## src/rtl/alu_seq.sv

```systemverilog
// alu_seq: multi-cycle N-bit ALU with valid/ready handshakes and NZCV-style flags.
//
// The block accepts one operation at a time. Single-cycle opcodes produce their
// registered result one edge after acceptance. MUL runs an iterative shift-add
// unsigned multiply, one multiplier bit per cycle, so it adds no multiplier to
// the critical path. The result and flags stay constant while out_valid is high.
//
// Build option:
//   ALU_SEQ_MUL_EN - when defined, opcode 1000 is the iterative multiply.
//                    When undefined, there is no multiplier and no EXEC state,
//                    and 1000 behaves like any undefined opcode (latency 1).
//
// Ports:
//   clk       - clock; all state changes on the rising edge
//   reset     - asynchronous, active-low reset
//   in_valid  - a, b and alu_ctl are valid
//   in_ready  - block can accept an operation (high only in IDLE)
//   a, b      - N-bit operands
//   alu_ctl   - operation select (AND/OR/ADD/SUB/PASSB/MUL)
//   out_valid - y and flags are valid
//   out_ready - consumer accepts the result
//   y         - N-bit result
//   zero, negative, carry, overflow - flags for the registered y
module alu_seq #(
    parameter int N = 64
) (
    input  logic         clk,
    input  logic         reset,
    input  logic         in_valid,
    output logic         in_ready,
    input  logic [N-1:0] a,
    input  logic [N-1:0] b,
    input  logic [3:0]   alu_ctl,
    output logic         out_valid,
    input  logic         out_ready,
    output logic [N-1:0] y,
    output logic         zero,
    output logic         negative,
    output logic         carry,
    output logic         overflow
);

    localparam logic [3:0] OP_AND   = 4'b0000;
    localparam logic [3:0] OP_OR    = 4'b0001;
    localparam logic [3:0] OP_ADD   = 4'b0010;
    localparam logic [3:0] OP_SUB   = 4'b0110;
    localparam logic [3:0] OP_PASSB = 4'b0111;
`ifdef ALU_SEQ_MUL_EN
    localparam logic [3:0] OP_MUL   = 4'b1000;
    localparam int         CW       = $clog2(N + 1);
`endif

    typedef enum logic [1:0] {
        IDLE = 2'd0,
`ifdef ALU_SEQ_MUL_EN
        EXEC = 2'd1,
`endif
        DONE = 2'd2
    } state_t;

    state_t       state_reg;
    logic         in_ready_reg;
    logic         out_valid_reg;
    logic [N-1:0] y_reg;
    logic         zero_reg;
    logic         negative_reg;
    logic         carry_reg;
    logic         overflow_reg;

    // ------------------------------------------------------------------
    // Single-cycle datapath, evaluated on the live inputs so the result
    // can be registered at the accepting edge.
    // ------------------------------------------------------------------
    logic [N:0]   sum_next;
    logic [N-1:0] res_next;
    logic         carry_next;
    logic         overflow_next;

    always_comb begin
        sum_next      = '0;
        res_next      = '0;
        carry_next    = 1'b0;
        overflow_next = 1'b0;
        case (alu_ctl)
            OP_AND:   res_next = a & b;
            OP_OR:    res_next = a | b;
            OP_PASSB: res_next = b;
            OP_ADD: begin
                sum_next      = {1'b0, a} + {1'b0, b};
                res_next      = sum_next[N-1:0];
                carry_next    = sum_next[N];
                overflow_next = (a[N-1] == b[N-1]) && (res_next[N-1] != a[N-1]);
            end
            OP_SUB: begin
                // a + ~b + 1: carry out is NOT borrow.
                sum_next      = {1'b0, a} + {1'b0, ~b} + {{N{1'b0}}, 1'b1};
                res_next      = sum_next[N-1:0];
                carry_next    = sum_next[N];
                overflow_next = (a[N-1] == ~b[N-1]) && (res_next[N-1] != a[N-1]);
            end
            default:  res_next = '1;  // undefined opcodes (and MUL when not built)
        endcase
    end

`ifdef ALU_SEQ_MUL_EN
    // ------------------------------------------------------------------
    // Iterative multiply. {acc_hi, acc_lo} is a 2N-bit product register:
    // acc_lo starts as the multiplier and is consumed LSB first while the
    // partial product shifts in from the top. After N steps acc_lo holds
    // the low half (the result) and acc_hi the high half (overflow only).
    // ------------------------------------------------------------------
    logic [N-1:0]  mcand_reg;
    logic [N-1:0]  acc_hi_reg;
    logic [N-1:0]  acc_lo_reg;
    logic [CW-1:0] cnt_reg;
    logic [N:0]    mul_add;
    logic [N-1:0]  acc_hi_next;
    logic [N-1:0]  acc_lo_next;

    always_comb begin
        mul_add     = {1'b0, acc_hi_reg} + (acc_lo_reg[0] ? {1'b0, mcand_reg} : '0);
        acc_hi_next = mul_add[N:1];
        acc_lo_next = {mul_add[0], acc_lo_reg[N-1:1]};
    end
`endif

    // ------------------------------------------------------------------
    // Control FSM with registered handshake outputs.
    // ------------------------------------------------------------------
    always_ff @(posedge clk or negedge reset) begin
        if (!reset) begin
            state_reg     <= IDLE;
            in_ready_reg  <= 1'b1;
            out_valid_reg <= 1'b0;
            y_reg         <= '0;
            zero_reg      <= 1'b0;
            negative_reg  <= 1'b0;
            carry_reg     <= 1'b0;
            overflow_reg  <= 1'b0;
`ifdef ALU_SEQ_MUL_EN
            mcand_reg     <= '0;
            acc_hi_reg    <= '0;
            acc_lo_reg    <= '0;
            cnt_reg       <= '0;
`endif
        end else begin
            case (state_reg)
                IDLE: begin
                    if (in_valid) begin
                        in_ready_reg <= 1'b0;
`ifdef ALU_SEQ_MUL_EN
                        if (alu_ctl == OP_MUL) begin
                            mcand_reg  <= a;
                            acc_hi_reg <= '0;
                            acc_lo_reg <= b;
                            cnt_reg    <= '0;
                            state_reg  <= EXEC;
                        end else
`endif
                        begin
                            y_reg         <= res_next;
                            zero_reg      <= (res_next == '0);
                            negative_reg  <= res_next[N-1];
                            carry_reg     <= carry_next;
                            overflow_reg  <= overflow_next;
                            out_valid_reg <= 1'b1;
                            state_reg     <= DONE;
                        end
                    end
                end
`ifdef ALU_SEQ_MUL_EN
                EXEC: begin
                    acc_hi_reg <= acc_hi_next;
                    acc_lo_reg <= acc_lo_next;
                    cnt_reg    <= cnt_reg + 1'b1;
                    if (cnt_reg == CW'(N - 1)) begin
                        y_reg         <= acc_lo_next;
                        zero_reg      <= (acc_lo_next == '0);
                        negative_reg  <= acc_lo_next[N-1];
                        carry_reg     <= 1'b0;
                        overflow_reg  <= (acc_hi_next != '0);
                        out_valid_reg <= 1'b1;
                        state_reg     <= DONE;
                    end
                end
`endif
                DONE: begin
                    if (out_ready) begin
                        out_valid_reg <= 1'b0;
                        in_ready_reg  <= 1'b1;
                        state_reg     <= IDLE;
                    end
                end
                default: begin
                    out_valid_reg <= 1'b0;
                    in_ready_reg  <= 1'b1;
                    state_reg     <= IDLE;
                end
            endcase
        end
    end

    assign in_ready  = in_ready_reg;
    assign out_valid = out_valid_reg;
    assign y         = y_reg;
    assign zero      = zero_reg;
    assign negative  = negative_reg;
    assign carry     = carry_reg;
    assign overflow  = overflow_reg;

endmodule

```

## config.mk

```make
export PLATFORM = ihp-sg13g2
export DESIGN_NAME = alu_seq
export DESIGN_NICKNAME = d
export VERILOG_FILES = /design/src/rtl/alu_seq.sv
export SDC_FILE = /design/constraint.sdc
export NUM_CORES = 1
export LEC_CHECK = 0
export ABC_AREA = 1
export BUFFER_PORTS_ARGS = -buffer_cell sg13g2_buf_2
export CELL_PAD_IN_SITES_DETAIL_PLACEMENT = 0
export CELL_PAD_IN_SITES_GLOBAL_PLACEMENT = 1
export CORE_MARGIN = 24
export CORE_UTILIZATION = 47
export CTS_CLUSTER_SIZE = 6
export DETAILED_ROUTE_END_ITERATION = 10
export PLACE_DENSITY_LB_ADDON = 0.1
export SLEW_MARGIN = 20
export SYNTH_ARGS = -nofsm -noshare
export SYNTH_HDL_FRONTEND = slang
export SYNTH_SLANG_ARGS = --single-unit
```

## constraint.sdc

```tcl
create_clock -name clk -period 7.2 [get_ports clk]
set_input_delay 1.08 -clock clk [delete_from_list [all_inputs] [get_ports clk]]
set_output_delay 1.08 -clock clk [all_outputs]
set_load 0.01 [all_outputs]
```

**Word-level counts from Yosys, hierarchy flattened**

Index checks and enable logic that the tools add are counted.

- Flip-flop bits (word level): 72
- Input port bits: 136

- Add/subtract/negate cells: 3
- Eq/ne operators: 11
- Muxes and demuxes: 12
- Bitwise operators: 4
- Reduce and logical (&&, ||, !) cells: 7

Operator list:

| kind | number |
|---|---|
| $pmux 64 s5 | 1 |
| $add 64x64->65 | 2 |
| $add 65x1->65 const B | 1 |
| $and 64x64->64 | 1 |
| $logic_not 64->1 | 1 |
| $not 64->64 | 1 |
| $or 64x64->64 | 1 |
| $eq 4x3->1 const B | 2 |
| $pmux 1 s2 | 4 |
| $eq 4x1->1 const B | 1 |
| $eq 4x2->1 const B | 1 |
| $logic_not 4->1 | 1 |
| $mux 1 | 4 |
| $mux 2 | 2 |
| $ne 2x2->1 const B | 2 |
| $pmux 2 s2 | 1 |
| $reduce_and 2->1 | 2 |
| $eq 1x1->1 | 2 |
| $eq 2x2->1 const B | 1 |
| $logic_and 1x1->1 | 2 |
| $logic_not 2->1 | 1 |
| $ne 1x1->1 | 2 |
| $not 1->1 | 1 |

**Logic depth before layout (Yosys ltp)**

Gate-level depths: netlist of the first run.

- Word-level depth: 6
- Depth in mapped cells: 54
- Depth with buffers taken out: 53

**Worst setup path after synthesis of the first run**

OpenSTA, ideal clock, no wires.

- Path type: input port to flip-flop
- Start: in b[1]
- End: reg zero_reg, in the netlist zero
- Data arrival time: 3.664 ns
- Path slack: 3.419 ns
- Cell stages on the path: 48
- Path through: buf_8 -> xor2_1 -> nand2_2 -> o21ai_1 -> nand2b_2 -> a21oi_2 -> nand3_1 -> nand2b_2 -> nand2_2 -> nand2_2 -> nand2_2 -> nand2_2 -> nand3_1 -> nand2_2 -> nand2_2 -> nand2_2 -> nand2_2 -> nand2_2 -> [12 not listed] -> nand2_2 -> nand2_2 -> nand2_2 -> nand2_2 -> nand2_2 -> nand2_2 -> nand2_2 -> nand2_2 -> nand2_2 -> nand2_2 -> nor2_1 -> nor2b_2 -> nand3_1 -> nor2_2 -> nand2_1 -> nor2_2 -> nand2_2 -> nand2_2

- Word-level cells in the longest chain between the ends: 5
- Elaborated cells between the ends (all ways): 8

RTL lines:

| item | line | RTL |
|---|---|---|
| from (decl) | 32 | `input logic [N-1:0] b,` |
| $not 64->64 | 96 | `sum_next = {1'b0, a} + {1'b0, ~b} + {{N{1'b0}}, 1'b1};` |
| $add 64x64->65 | 96 |  |
| $add 65x1->65 | 96 |  |
| $pmux 64 s5 * | 84 | `case (alu_ctl)` |
| $logic_not 64->1 * | 162 | `zero_reg <= (res_next == '0);` |
| to (signal assigned) | 162 |  |
| to (decl) | 65 | `logic zero_reg;` |

Mark *: on every way between the ends. The rest lies on a longest branch, timed or not.
A chain may end at the register's enable or synchronous reset.

==> run summary, run 1 <==
SYNTH
----------------------------------------------------------------------------------
Post-synth top area cell ............................................ sg13g2_dfrbpq_1
Ranking of synthesized cells by area ................................ sg13g2_dfrbpq_1 (17%), sg13g2_nor2_1 (11%), sg13g2_a21oi_1 (11%), sg13g2_nand2_2 (10%), sg13g2_nand2_1 (9.2%)
Sequential fraction of the synthesis area ...........................        16.8%
Post-synthesis area per instance ....................................    10.1 um^2
Post-Synthesis Cells ................................................        1,997
Synth warn ..........................................................            1
Main synth FF type .................................................. sg13g2_dfrbpq_1
Combined area of all synthesized cells ..............................  20,100 um^2
Synthesis-stage register bit count ..................................           69
Top cells by count, synth ........................................... sg13g2_nor2_1 (319), sg13g2_nand2_1 (254), sg13g2_a21oi_1 (240)
Count of cell types in the netlist ..................................           33
Area share of the largest cell type after synthesis .................        16.8%
Net count of the mapped netlist .....................................        2,133
Count leader, synth ................................................. sg13g2_nor2_1

POWER
----------------------------------------------------------------------------------
Cell Pwr Density .................................................... 73.9 nW/um^2
Switching share of power ............................................        32.4%
Net switching power .................................................     0.541 mW
Internal Pwr Total ..................................................      1.13 mW
Peak supply drop ....................................................    0.00328 V
Sequential share of power ...........................................        37.0%
Leak pwr ............................................................      1290 nW
Clk pwr share .......................................................        30.1%
Comb power frac .....................................................        33.0%

CLOCK NETWORK
----------------------------------------------------------------------------------
Num Clock Sinks .....................................................           69
Clk buf depth .......................................................            2
CTS HTree Levels ....................................................            4
Post-CTS Setup Inserts ..............................................            0
Post-CTS sizing .....................................................            0
TritonCTS clock tree ................................................         done
Clock latency of the later-clocked register in the worst-skew pair ..      0.30 ns
CTS Buf Count .......................................................           17
Clock transition at path regs .......................................      0.03 ns
Hold buffer count at CTS ............................................            0
Clock root cell ..................................................... sg13g2_buf_8

DIE
----------------------------------------------------------------------------------
Standard-cell row count .............................................           54
Tap cell count ......................................................            0
Die area ............................................................  65,000 um^2
Placeable core region ...............................................  42,200 um^2
Chip Width ..........................................................       255 um
Starting Density ....................................................        47.7%
Number of primary I/O pins ..........................................          206
Die Span Y ..........................................................       255 um

LAYOUT
----------------------------------------------------------------------------------
Sequential standard cell area .......................................    3380 um^2
Multi-input gate area in the final layout ...........................  14,600 um^2
Diode count .........................................................            0
Final-layout fill cell count ........................................        2,730
Area grow syn2layout ................................................        12.3%
Fraction of final layout cells with drive strength greater than 1 ...        20.2%
Flip-flop count of the largest register, all copies and words added .           64
# nets final ........................................................        2,349

TIMING
----------------------------------------------------------------------------------
Skew final ..........................................................   0.00751 ns
Unrepaired setup endpoints after global routing .....................        false
Smallest setup slack after layout ...................................      2.76 ns
Achievable clock frequency ..........................................      225 MHz
Max-slew violation total from the final report ......................            0
Setup_tns ...........................................................         0 ns
Hold WS .............................................................     0.294 ns
Max-fanout violation count ..........................................            1
Slew HR .............................................................        78.3%
Worst Tran Pin Value ................................................     0.545 ns
Share of the clock period used by the worst path ....................        61.6%
Total count of hold-check failures in the final report ..............            0
Min Tclk post-route .................................................      4.44 ns
Number of setup violations in the final report ......................            0

GLOBAL ROUTING
----------------------------------------------------------------------------------
Total gr overflow ...................................................            0
Largest net degree at the start of global routing ...................           17
All-layer global routing usage ......................................        11.8%
Via count of the first global-routing pass ..........................       13,370
First-pass GRT wire length ..........................................    89,500 um
Antenna violations before repair ....................................            0

PLACED DESIGN
----------------------------------------------------------------------------------
Routability-driven placement congestion ratio .......................        0.547
Final HPWL DP .......................................................    50,500 um
Input/output buffers ................................................          205
Worst Setup Slack post-DPL ..........................................      2.45 ns

DETAILED ROUTING
----------------------------------------------------------------------------------
Pre-Repair DR Iteration Count .......................................            5
Violation count after the first detailed-route iteration ............          972
Ratio of routed vias to standard cells ..............................         6.25
Total detailed-routing wirelength ...................................    59,300 um
Routed wire length per instance .....................................      26.7 um
Post-route ant nets .................................................            0
Via count ...........................................................       13,889
Drc violations ......................................................            0

WORST HOLD PATH
----------------------------------------------------------------------------------
Classification of the worst-slack hold path ......................... flop to flop
Worst Hold Endpoint .................................................        carry
Hold path depth .....................................................            2
Startpoint of the lowest-slack hold path ............................        carry

SETUP PATH
----------------------------------------------------------------------------------
Arrival @ worst endpoint ............................................      4.62 ns
Worst endpoint required time ........................................      7.38 ns
Critical Path Fanout Max ............................................            8
R2R depth ...........................................................           33
CP most frequent cell ............................................... sg13g2_nor2_1
FF-to-FF End ........................................................         zero
Crit start category .................................................    input pin
Worst R2R Setup Slack ...............................................      3.91 ns
Sort of element at the end of the critical path .....................         flop
Type of the worst setup path ........................................ input pin to flop
Launch point of the worst reg-to-reg path ...........................    out_valid
Critical-path cell with the highest stage delay ..................... sg13g2_nor3_1
Crit-path max cell delay ............................................      0.44 ns

OUTCOME
----------------------------------------------------------------------------------
Status .............................................................. finished, violations left
Violated checks ..................................................... max-fanout violations

FLOW RUN
----------------------------------------------------------------------------------
Max-cap violation count .............................................            0

per-stage QoR:
stage               util [%]  total power [mW]  instance area [um^2]  cells
floorplan                  -             0.963                 20100   1997
global placement        51.7              1.16                 21800   2194
detailed placement      51.7              1.17                 21800   2194
CTS                     53.6              1.68                 22600   2222
global route            53.6              1.76                 22600   2222
finish                  53.6              1.67                 22600   2222
worst max-delay path: cells and delay by family:
| family | cells | cell delay, ns |
|---|---|---|
| simple gates | 33 | 3.29 |
| buf+inv | 2 | 0.26 |
kinds of logic after synthesis:
family,after synthesis,share of synthesized area (%)
AOI/OAI and AO/OA,477,23.4
xor gates and xnor gates,36,2.60
buffers and inverters,335,10.6
DFF,69,16.8
muxes,18,1.62
and+or+nand+nor,1062,45.0
power by group through the flow:
stage                     sequential [mW]  clock, mW  combinational, mW
final                               0.618      0.503              0.551
after global routing                0.624      0.525              0.610
after CTS                           0.619      0.508              0.549
after detailed placement            0.622          0              0.546
after global placement              0.622          0              0.543
after floorplan                     0.628          0              0.335
per-layer routing:
| layer | up-vias | wire length (um) | share of wire (%) | GRT usage [%] |
|---|---|---|---|---|
| Metal4 | 12 | 3690 | 6.2 | 0.120 |
| Metal1 | 7000 | - | - | - |
| Metal5 | - | 34 | 0.057 | 0 |
| Metal3 | 493 | 26000 | 44 | 18.6 |
| Metal2 | 6384 | 29700 | 50 | 29.5 |
layout by cell type, fill, tap and decap left out, types with 2 or more instances in the layout:
master,instances
sg13g2_a21o_1,16
sg13g2_a21oi_1,240
sg13g2_a21oi_2,6
sg13g2_a221oi_1,53
sg13g2_a22oi_1,3
sg13g2_and2_1,19
sg13g2_and3_1,2
sg13g2_buf_1,83
sg13g2_buf_16,16
sg13g2_buf_2,205
sg13g2_dfrbpq_1,69
sg13g2_inv_1,247
sg13g2_inv_2,6
sg13g2_inv_4,2
sg13g2_mux2_1,18
sg13g2_nand2_1,254
sg13g2_nand2_2,186
sg13g2_nand2b_1,36
sg13g2_nand2b_2,5
sg13g2_nand3_1,114
sg13g2_nand3b_1,5
sg13g2_nor2_1,319
sg13g2_nor2_2,19
sg13g2_nor2b_1,63
sg13g2_nor3_1,22
sg13g2_nor4_1,15
sg13g2_o21ai_1,159
sg13g2_xnor2_1,35
area by class of cell:
class	instances	share of cell area, %
multi-input cells	1593	64.6
repair buffers	288	10.9
clock inverters	11	0.265
clock buffers	17	3.31
inverters	244	5.97
flip-flops and latches	69	14.9
worst max path at each step:
stage,end,startpoint,cells past startpoint
detailed placement,zero,alu_ctl[0],39
floorplan,zero,b[1],48
CTS,zero,alu_ctl[1],35
finish,zero,alu_ctl[1],35
global placement,zero,alu_ctl[0],39
global route,zero,alu_ctl[0],39
Power figures use the tool's default switching activity.
==> run 2: changes to the inputs <==
--- a/config.mk
+++ b/config.mk
@@ -10,7 +10,7 @@
 export CELL_PAD_IN_SITES_DETAIL_PLACEMENT = 0
 export CELL_PAD_IN_SITES_GLOBAL_PLACEMENT = 1
 export CORE_MARGIN = 24
-export CORE_UTILIZATION = 47
+export CORE_UTILIZATION = 39
 export CTS_CLUSTER_SIZE = 6
 export DETAILED_ROUTE_END_ITERATION = 10
 export PLACE_DENSITY_LB_ADDON = 0.1
==> constraint.sdc (replaced) <==
create_clock -name clk -period 3.85 [get_ports clk]
set_input_delay 0.5775 -clock clk [delete_from_list [all_inputs] [get_ports clk]]
set_output_delay 0.5775 -clock clk [all_outputs]
set_load 0.01 [all_outputs]
==> run 2 against run 1 <==
- the run still ends with max-fanout violations unresolved
- clock skew fell by 0.0025 ns
- critical path depth grew 16
- sequential share of layout area fell by 0.45 points
- combinational power is 94% higher
- cell count up 4.2%
- clock power rose by 88%
- sequential power is 86% higher
- first-iteration DRC count decreased by 15%
- final area grew 3.1%
- via count grew 0.81%
- critical endpoint unchanged
- highest routed layer unchanged
==> run summary, run 2 (synthesis gave the netlist of run 1 again) <==
TIMING
----------------------------------------------------------------------------------
Max-slew violation total from the final report ......................            0
Min Tclk post-route .................................................      3.57 ns
Achievable clock frequency ..........................................      280 MHz
Slew HR .............................................................        86.4%
Hold WS .............................................................     0.294 ns
Total count of hold-check failures in the final report ..............            0
Share of the clock period used by the worst path ....................        92.9%
Max-fanout violation count ..........................................            1
Worst Tran Pin Value ................................................     0.340 ns
Number of setup violations in the final report ......................            0
Unrepaired setup endpoints after global routing .....................        false
Skew final ..........................................................   0.00499 ns

LAYOUT
----------------------------------------------------------------------------------
Final-layout fill cell count ........................................        3,427
Fraction of final layout cells with drive strength greater than 1 ...        19.7%
Area grow syn2layout ................................................        15.8%
Diode count .........................................................            0
Sequential standard cell area .......................................    3380 um^2
Most common cell after layout, fill and taps aside .................. sg13g2_nor2_1
Commonest non-fill, non-tap cells in the layout ..................... sg13g2_nor2_1 (318), sg13g2_nand2_1 (254), sg13g2_inv_1 (247), sg13g2_a21oi_1 (240), sg13g2_buf_2 (210)
# nets final ........................................................        2,442
Fin area ............................................................  23,300 um^2
Flip-flop count of the largest register, all copies and words added .           64
Multi-input gate area in the final layout ...........................  14,600 um^2

FLOW RUN
----------------------------------------------------------------------------------
Max-cap violation count .............................................            0

POWER
----------------------------------------------------------------------------------
Cell Pwr Density ....................................................  136 nW/um^2
Internal Pwr Total ..................................................      2.14 mW
Sequential share of power ...........................................        36.4%
Net switching power .................................................      1.03 mW
Clk pwr share .......................................................        29.8%
Switching share of power ............................................        32.4%
Peak supply drop ....................................................    0.00748 V
Leak pwr ............................................................      1770 nW
Power after layout ..................................................      3.17 mW
Comb power frac .....................................................        33.7%

PLACED DESIGN
----------------------------------------------------------------------------------
Post-DP Area ........................................................  22,500 um^2
Input/output buffers ................................................          205
Routability-driven placement congestion ratio .......................        0.536
Final HPWL DP .......................................................    53,700 um

DIE
----------------------------------------------------------------------------------
Starting Density ....................................................        39.8%
Die area ............................................................  75,700 um^2
Number of primary I/O pins ..........................................          206
Chip Width ..........................................................       275 um
Standard-cell row count .............................................           59
Tap cell count ......................................................            0
Die Span Y ..........................................................       275 um
Placeable core region ...............................................  50,600 um^2

SETUP PATH
----------------------------------------------------------------------------------
Crit start category .................................................    input pin
Worst R2R Setup Slack ...............................................      0.72 ns
Worst endpoint required time ........................................      4.04 ns
Crit-path max cell delay ............................................      0.17 ns
Arrival @ worst endpoint ............................................      3.76 ns
FF-to-FF End ........................................................         zero
Launch point of the worst reg-to-reg path ...........................    out_valid
Destination of the critical timing path .............................         zero
Type of the worst setup path ........................................ input pin to flop
CP most frequent cell ............................................... sg13g2_nand2_2
R2R depth ...........................................................           33
Critical-path cell with the highest stage delay ..................... sg13g2_o21ai_1
Startpoint of the most critical setup path ..........................         b[0]
Sort of element at the end of the critical path .....................         flop
Critical Path Fanout Max ............................................            4

CLOCK NETWORK
----------------------------------------------------------------------------------
Num Clock Sinks .....................................................           69
CTS HTree Levels ....................................................            4
Clock root cell ..................................................... sg13g2_buf_8
CTS Buf Count .......................................................           17
Clock latency of the later-clocked register in the worst-skew pair ..      0.30 ns
TritonCTS clock tree ................................................         done
Clock transition at path regs .......................................      0.03 ns
Hold buffer count at CTS ............................................            0
Clk buf depth .......................................................            2

DETAILED ROUTING
----------------------------------------------------------------------------------
Post-route ant nets .................................................            0
Ratio of routed vias to standard cells ..............................         6.05
Via count ...........................................................       14,001
Total detailed-routing wirelength ...................................    62,800 um
Routed wire length per instance .....................................      27.1 um
Pre-Repair DR Iteration Count .......................................            5
Drc violations ......................................................            0
Violation count after the first detailed-route iteration ............          822

GLOBAL ROUTING
----------------------------------------------------------------------------------
Via count of the first global-routing pass ..........................       13,727
All-layer global routing usage ......................................        10.6%
Antenna violations before repair ....................................            0
First-pass GRT wire length ..........................................    94,300 um
Total gr overflow ...................................................            0
Largest net degree at the start of global routing ...................           17

OUTCOME
----------------------------------------------------------------------------------
Status .............................................................. finished, violations left
Violated checks ..................................................... max-fanout violations

WORST HOLD PATH
----------------------------------------------------------------------------------
Classification of the worst-slack hold path ......................... flop to flop
Hold path depth .....................................................            2

[run 2: routing by layer]
metal	share of wire (%)	routed length (um)	global-route usage, %
Metal2	51	32300	26.4
Metal3	44	27600	16.9
Metal4	4.6	2870	0.191
Metal5	0.0096	6	0
[run 2: metrics by stage]
| step | utilization (%) | std cells | TNS, ns | worst slack (ns) |
|---|---|---|---|---|
| 2_1_floorplan | - | 1997 | 0 | 0.572 |
| 3_3_place_gp | 44.4 | 2286 | -0.0731 | -0.0731 |
| 3_5_place_dp | 44.4 | 2286 | -0.0571 | -0.0571 |
| 4_1_cts | 46.0 | 2314 | 0 | 0.202 |
| 5_1_grt | 46.1 | 2315 | 0 | 0.00443 |
| 6_report | 46.1 | 2315 | 0 | 0.275 |
[run 2: what timing repair did]
item / 4_1_cts / 5_1_grt
endpoints found under the setup margin: 0 / 1
setup buffers: 0 / 1
resized for setup: 0 / 5
[run 2: cell type report]
cell class	count	share of cell area, %
inverters	244	5.79
clock buffers	17	3.21
clock inverters	11	0.257
multi-input cells	1593	62.7
flip-flops and latches	69	14.5
repair buffers	381	13.5
[run 2: critical path, delay by kind of cell]
kind / cells / cell delay, ns
and+or+nand+nor: 48 / 2.91
AOI/OAI and AO/OA: 1 / 0.17
buffers and inverters: 2 / 0.10
[run 2: worst min path at each step]
stage                     startpoint  endpoint  slack [ns]
after CTS                      carry     carry        0.30
after global placement          y[0]      y[0]        0.28
after floorplan                carry     carry        0.29
after global routing           y[20]     y[20]        0.32
final                          carry     carry        0.29
after detailed placement       carry     carry        0.28
[run 2: power groups by stage]
stage	registers (mW)	logic, mW	clock network (mW)
5_1_grt	1.16	1.19	0.994
3_3_place_gp	1.16	1.06	0
3_5_place_dp	1.16	1.07	0
6_report	1.15	1.07	0.944
2_1_floorplan	1.18	0.626	0
4_1_cts	1.16	1.07	0.960
==> run 3: changes to the inputs <==
--- a/config.mk
+++ b/config.mk
@@ -6,7 +6,7 @@
 export NUM_CORES = 1
 export LEC_CHECK = 0
 export ABC_AREA = 1
-export BUFFER_PORTS_ARGS = -buffer_cell sg13g2_buf_2
+export BUFFER_PORTS_ARGS = -buffer_cell sg13g2_buf_4
 export CELL_PAD_IN_SITES_DETAIL_PLACEMENT = 0
 export CELL_PAD_IN_SITES_GLOBAL_PLACEMENT = 1
 export CORE_MARGIN = 24
==> run 3 against run 2 <==
- the run still ends with max-fanout violations unresolved
- global-route usage barely moved
- sequential cell count unchanged
- fmax increased by 0.60%
- via count is 0.18% higher
- cell count rose by 1.1%
- register-to-register slack better by 0.07 ns
- sequential share of layout area fell by 0.81 points
- worst hold slack lost 0.0056 ns
- critical path depth down 6
- count of clock-buffer cells in the layout did not move
- largest cell class unchanged
==> run summary, run 3 (synthesis gave the netlist of run 1 again) <==
FLOW RUN
----------------------------------------------------------------------------------
Max-cap violation count .............................................            0

OUTCOME
----------------------------------------------------------------------------------
Status .............................................................. finished, violations left
Violated checks ..................................................... max-fanout violations

SETUP PATH
----------------------------------------------------------------------------------
Type of the worst setup path ........................................ input pin to flop
Sort of element at the end of the critical path .....................         flop
Crit start category .................................................    input pin
Worst endpoint required time ........................................      4.03 ns
Arrival @ worst endpoint ............................................      3.74 ns
Critical-path cell with the highest stage delay ..................... sg13g2_o21ai_1
Crit-path max cell delay ............................................      0.18 ns
CP most frequent cell ............................................... sg13g2_nand2_2
Critical Path Fanout Max ............................................            4

LAYOUT
----------------------------------------------------------------------------------
Most common cell after layout, fill and taps aside .................. sg13g2_nor2_1
Area grow syn2layout ................................................        22.7%
Commonest non-fill, non-tap cells in the layout ..................... sg13g2_nor2_1 (313), sg13g2_nand2_1 (251), sg13g2_inv_1 (246), sg13g2_a21oi_1 (237), sg13g2_buf_4 (207)
Diode count .........................................................            0
Fin area ............................................................  24,700 um^2
# nets final ........................................................        2,467
Fraction of final layout cells with drive strength greater than 1 ...        20.3%
Flip-flop count of the largest register, all copies and words added .           64

TIMING
----------------------------------------------------------------------------------
Number of setup violations in the final report ......................            0
Min Tclk post-route .................................................      3.55 ns
Hold WS .............................................................     0.289 ns
Max-slew violation total from the final report ......................            0
Skew final ..........................................................   0.00408 ns
Max-fanout violation count ..........................................            1
Total count of hold-check failures in the final report ..............            0
Share of the clock period used by the worst path ....................        92.3%
Achievable clock frequency ..........................................      281 MHz
Worst Tran Pin Value ................................................     0.362 ns
Slew HR .............................................................        85.6%

POWER
----------------------------------------------------------------------------------
Cell Pwr Density ....................................................  132 nW/um^2
Leak pwr ............................................................      1710 nW
Peak supply drop ....................................................     0.0129 V
Power after layout ..................................................      3.27 mW

GLOBAL ROUTING
----------------------------------------------------------------------------------
Largest net degree at the start of global routing ...................           17
All-layer global routing usage ......................................        10.6%
Antenna violations before repair ....................................            0
Via count of the first global-routing pass ..........................       13,962
Total gr overflow ...................................................            0
First-pass GRT wire length ..........................................    94,900 um

PLACED DESIGN
----------------------------------------------------------------------------------
Input/output buffers ................................................          205
Routability-driven placement congestion ratio .......................        0.534
Post-DP Area ........................................................  23,700 um^2
Final HPWL DP .......................................................    53,700 um

DIE
----------------------------------------------------------------------------------
Chip Width ..........................................................       275 um
Standard-cell row count .............................................           59
Starting Density ....................................................        39.8%
Die Span Y ..........................................................       275 um
Number of primary I/O pins ..........................................          206
Placeable core region ...............................................  50,600 um^2
Tap cell count ......................................................            0
Die area ............................................................  75,700 um^2

DETAILED ROUTING
----------------------------------------------------------------------------------
Violation count after the first detailed-route iteration ............          750
Post-route ant nets .................................................            0
Routed wire length per instance .....................................      26.7 um
Ratio of routed vias to standard cells ..............................         5.99
Wire length on Metal2 ...............................................    32,500 um
Pre-Repair DR Iteration Count .......................................            5
Drc violations ......................................................            0
Wire length on Metal3 ...............................................    27,300 um
Via count ...........................................................       14,026
Total Metal4 wirelength after detailed routing ......................      2530 um
Total detailed-routing wirelength ...................................    62,400 um

CLOCK NETWORK
----------------------------------------------------------------------------------
Clock root cell ..................................................... sg13g2_buf_8
Clk buf depth .......................................................            2
Clock transition at path regs .......................................      0.03 ns
Hold buffer count at CTS ............................................            0
CTS Buf Count .......................................................           17
Clock latency of the later-clocked register in the worst-skew pair ..      0.30 ns
Num Clock Sinks .....................................................           69
CTS HTree Levels ....................................................            4
TritonCTS clock tree ................................................         done

WORST HOLD PATH
----------------------------------------------------------------------------------
Classification of the worst-slack hold path ......................... flop to flop

[run 3: cell types whose count changed in the layout (fill, tap and decap cells not counted), sizes merged]
cell / before / now
buf: 398 / 423
[run 3: metal layers]
layer,GRT usage (%),part of all wire (%)
Metal4,0,4.1
Metal3,16.9,44
Metal5,0,0.026
Metal2,26.7,52
[run 3: layout make-up]
class	instances	area, um^2
multi-input cells	1593	14700
clock buffers	17	749
inverters	244	1350
clock inverters	11	59.9
fillers	3341	25900
flip-flops and latches	69	3380
repair buffers	406	4460
[run 3: worst paths after layout]
check,slack [ns],end,cells past startpoint,startpoint
min reg2reg,0.29,y[0],2,y[0]
max reg2reg,0.79,zero,33,out_valid
max in group asynchronous,2.41,y[43],5,reset
min,0.29,y[0],2,y[0]
max,0.30,zero,45,b[1]
min in group asynchronous,0.49,y[7],1,reset
[run 3: stage by stage]
step / std cells / util (%) / setup TNS [ns] / setup slack (ns)
floorplan: 1997 / - / 0 / 0.572
global placement: 2299 / 46.8 / -0.0513 / -0.0513
detailed placement: 2299 / 46.8 / -0.0449 / -0.0449
CTS: 2327 / 48.4 / 0 / 0.271
global route: 2340 / 48.8 / -0.00758 / -0.00758
finish: 2340 / 48.8 / 0 / 0.296
[run 3: worst max-delay path: cells and delay by family]
| kind | cells | cell delay, ns |
|---|---|---|
| simple gates | 38 | 2.35 |
| compound gates | 4 | 0.46 |
| buf+inv | 1 | 0.08 |
| xor+xnor | 2 | 0.25 |
[run 3: timing repair]
item,CTS,global route
endpoints found under the setup margin,0,1
hold endpoints to repair,0,0
gates resized for setup,0,21
setup buffers,0,13
[run 3: where the power goes]
group | total, mW | switching [mW] | internal (mW)
clock | 0.939 | 0.307 | 0.630
combinational | 1.16 | 0.667 | 0.498
sequential | 1.16 | 0.0592 | 1.10
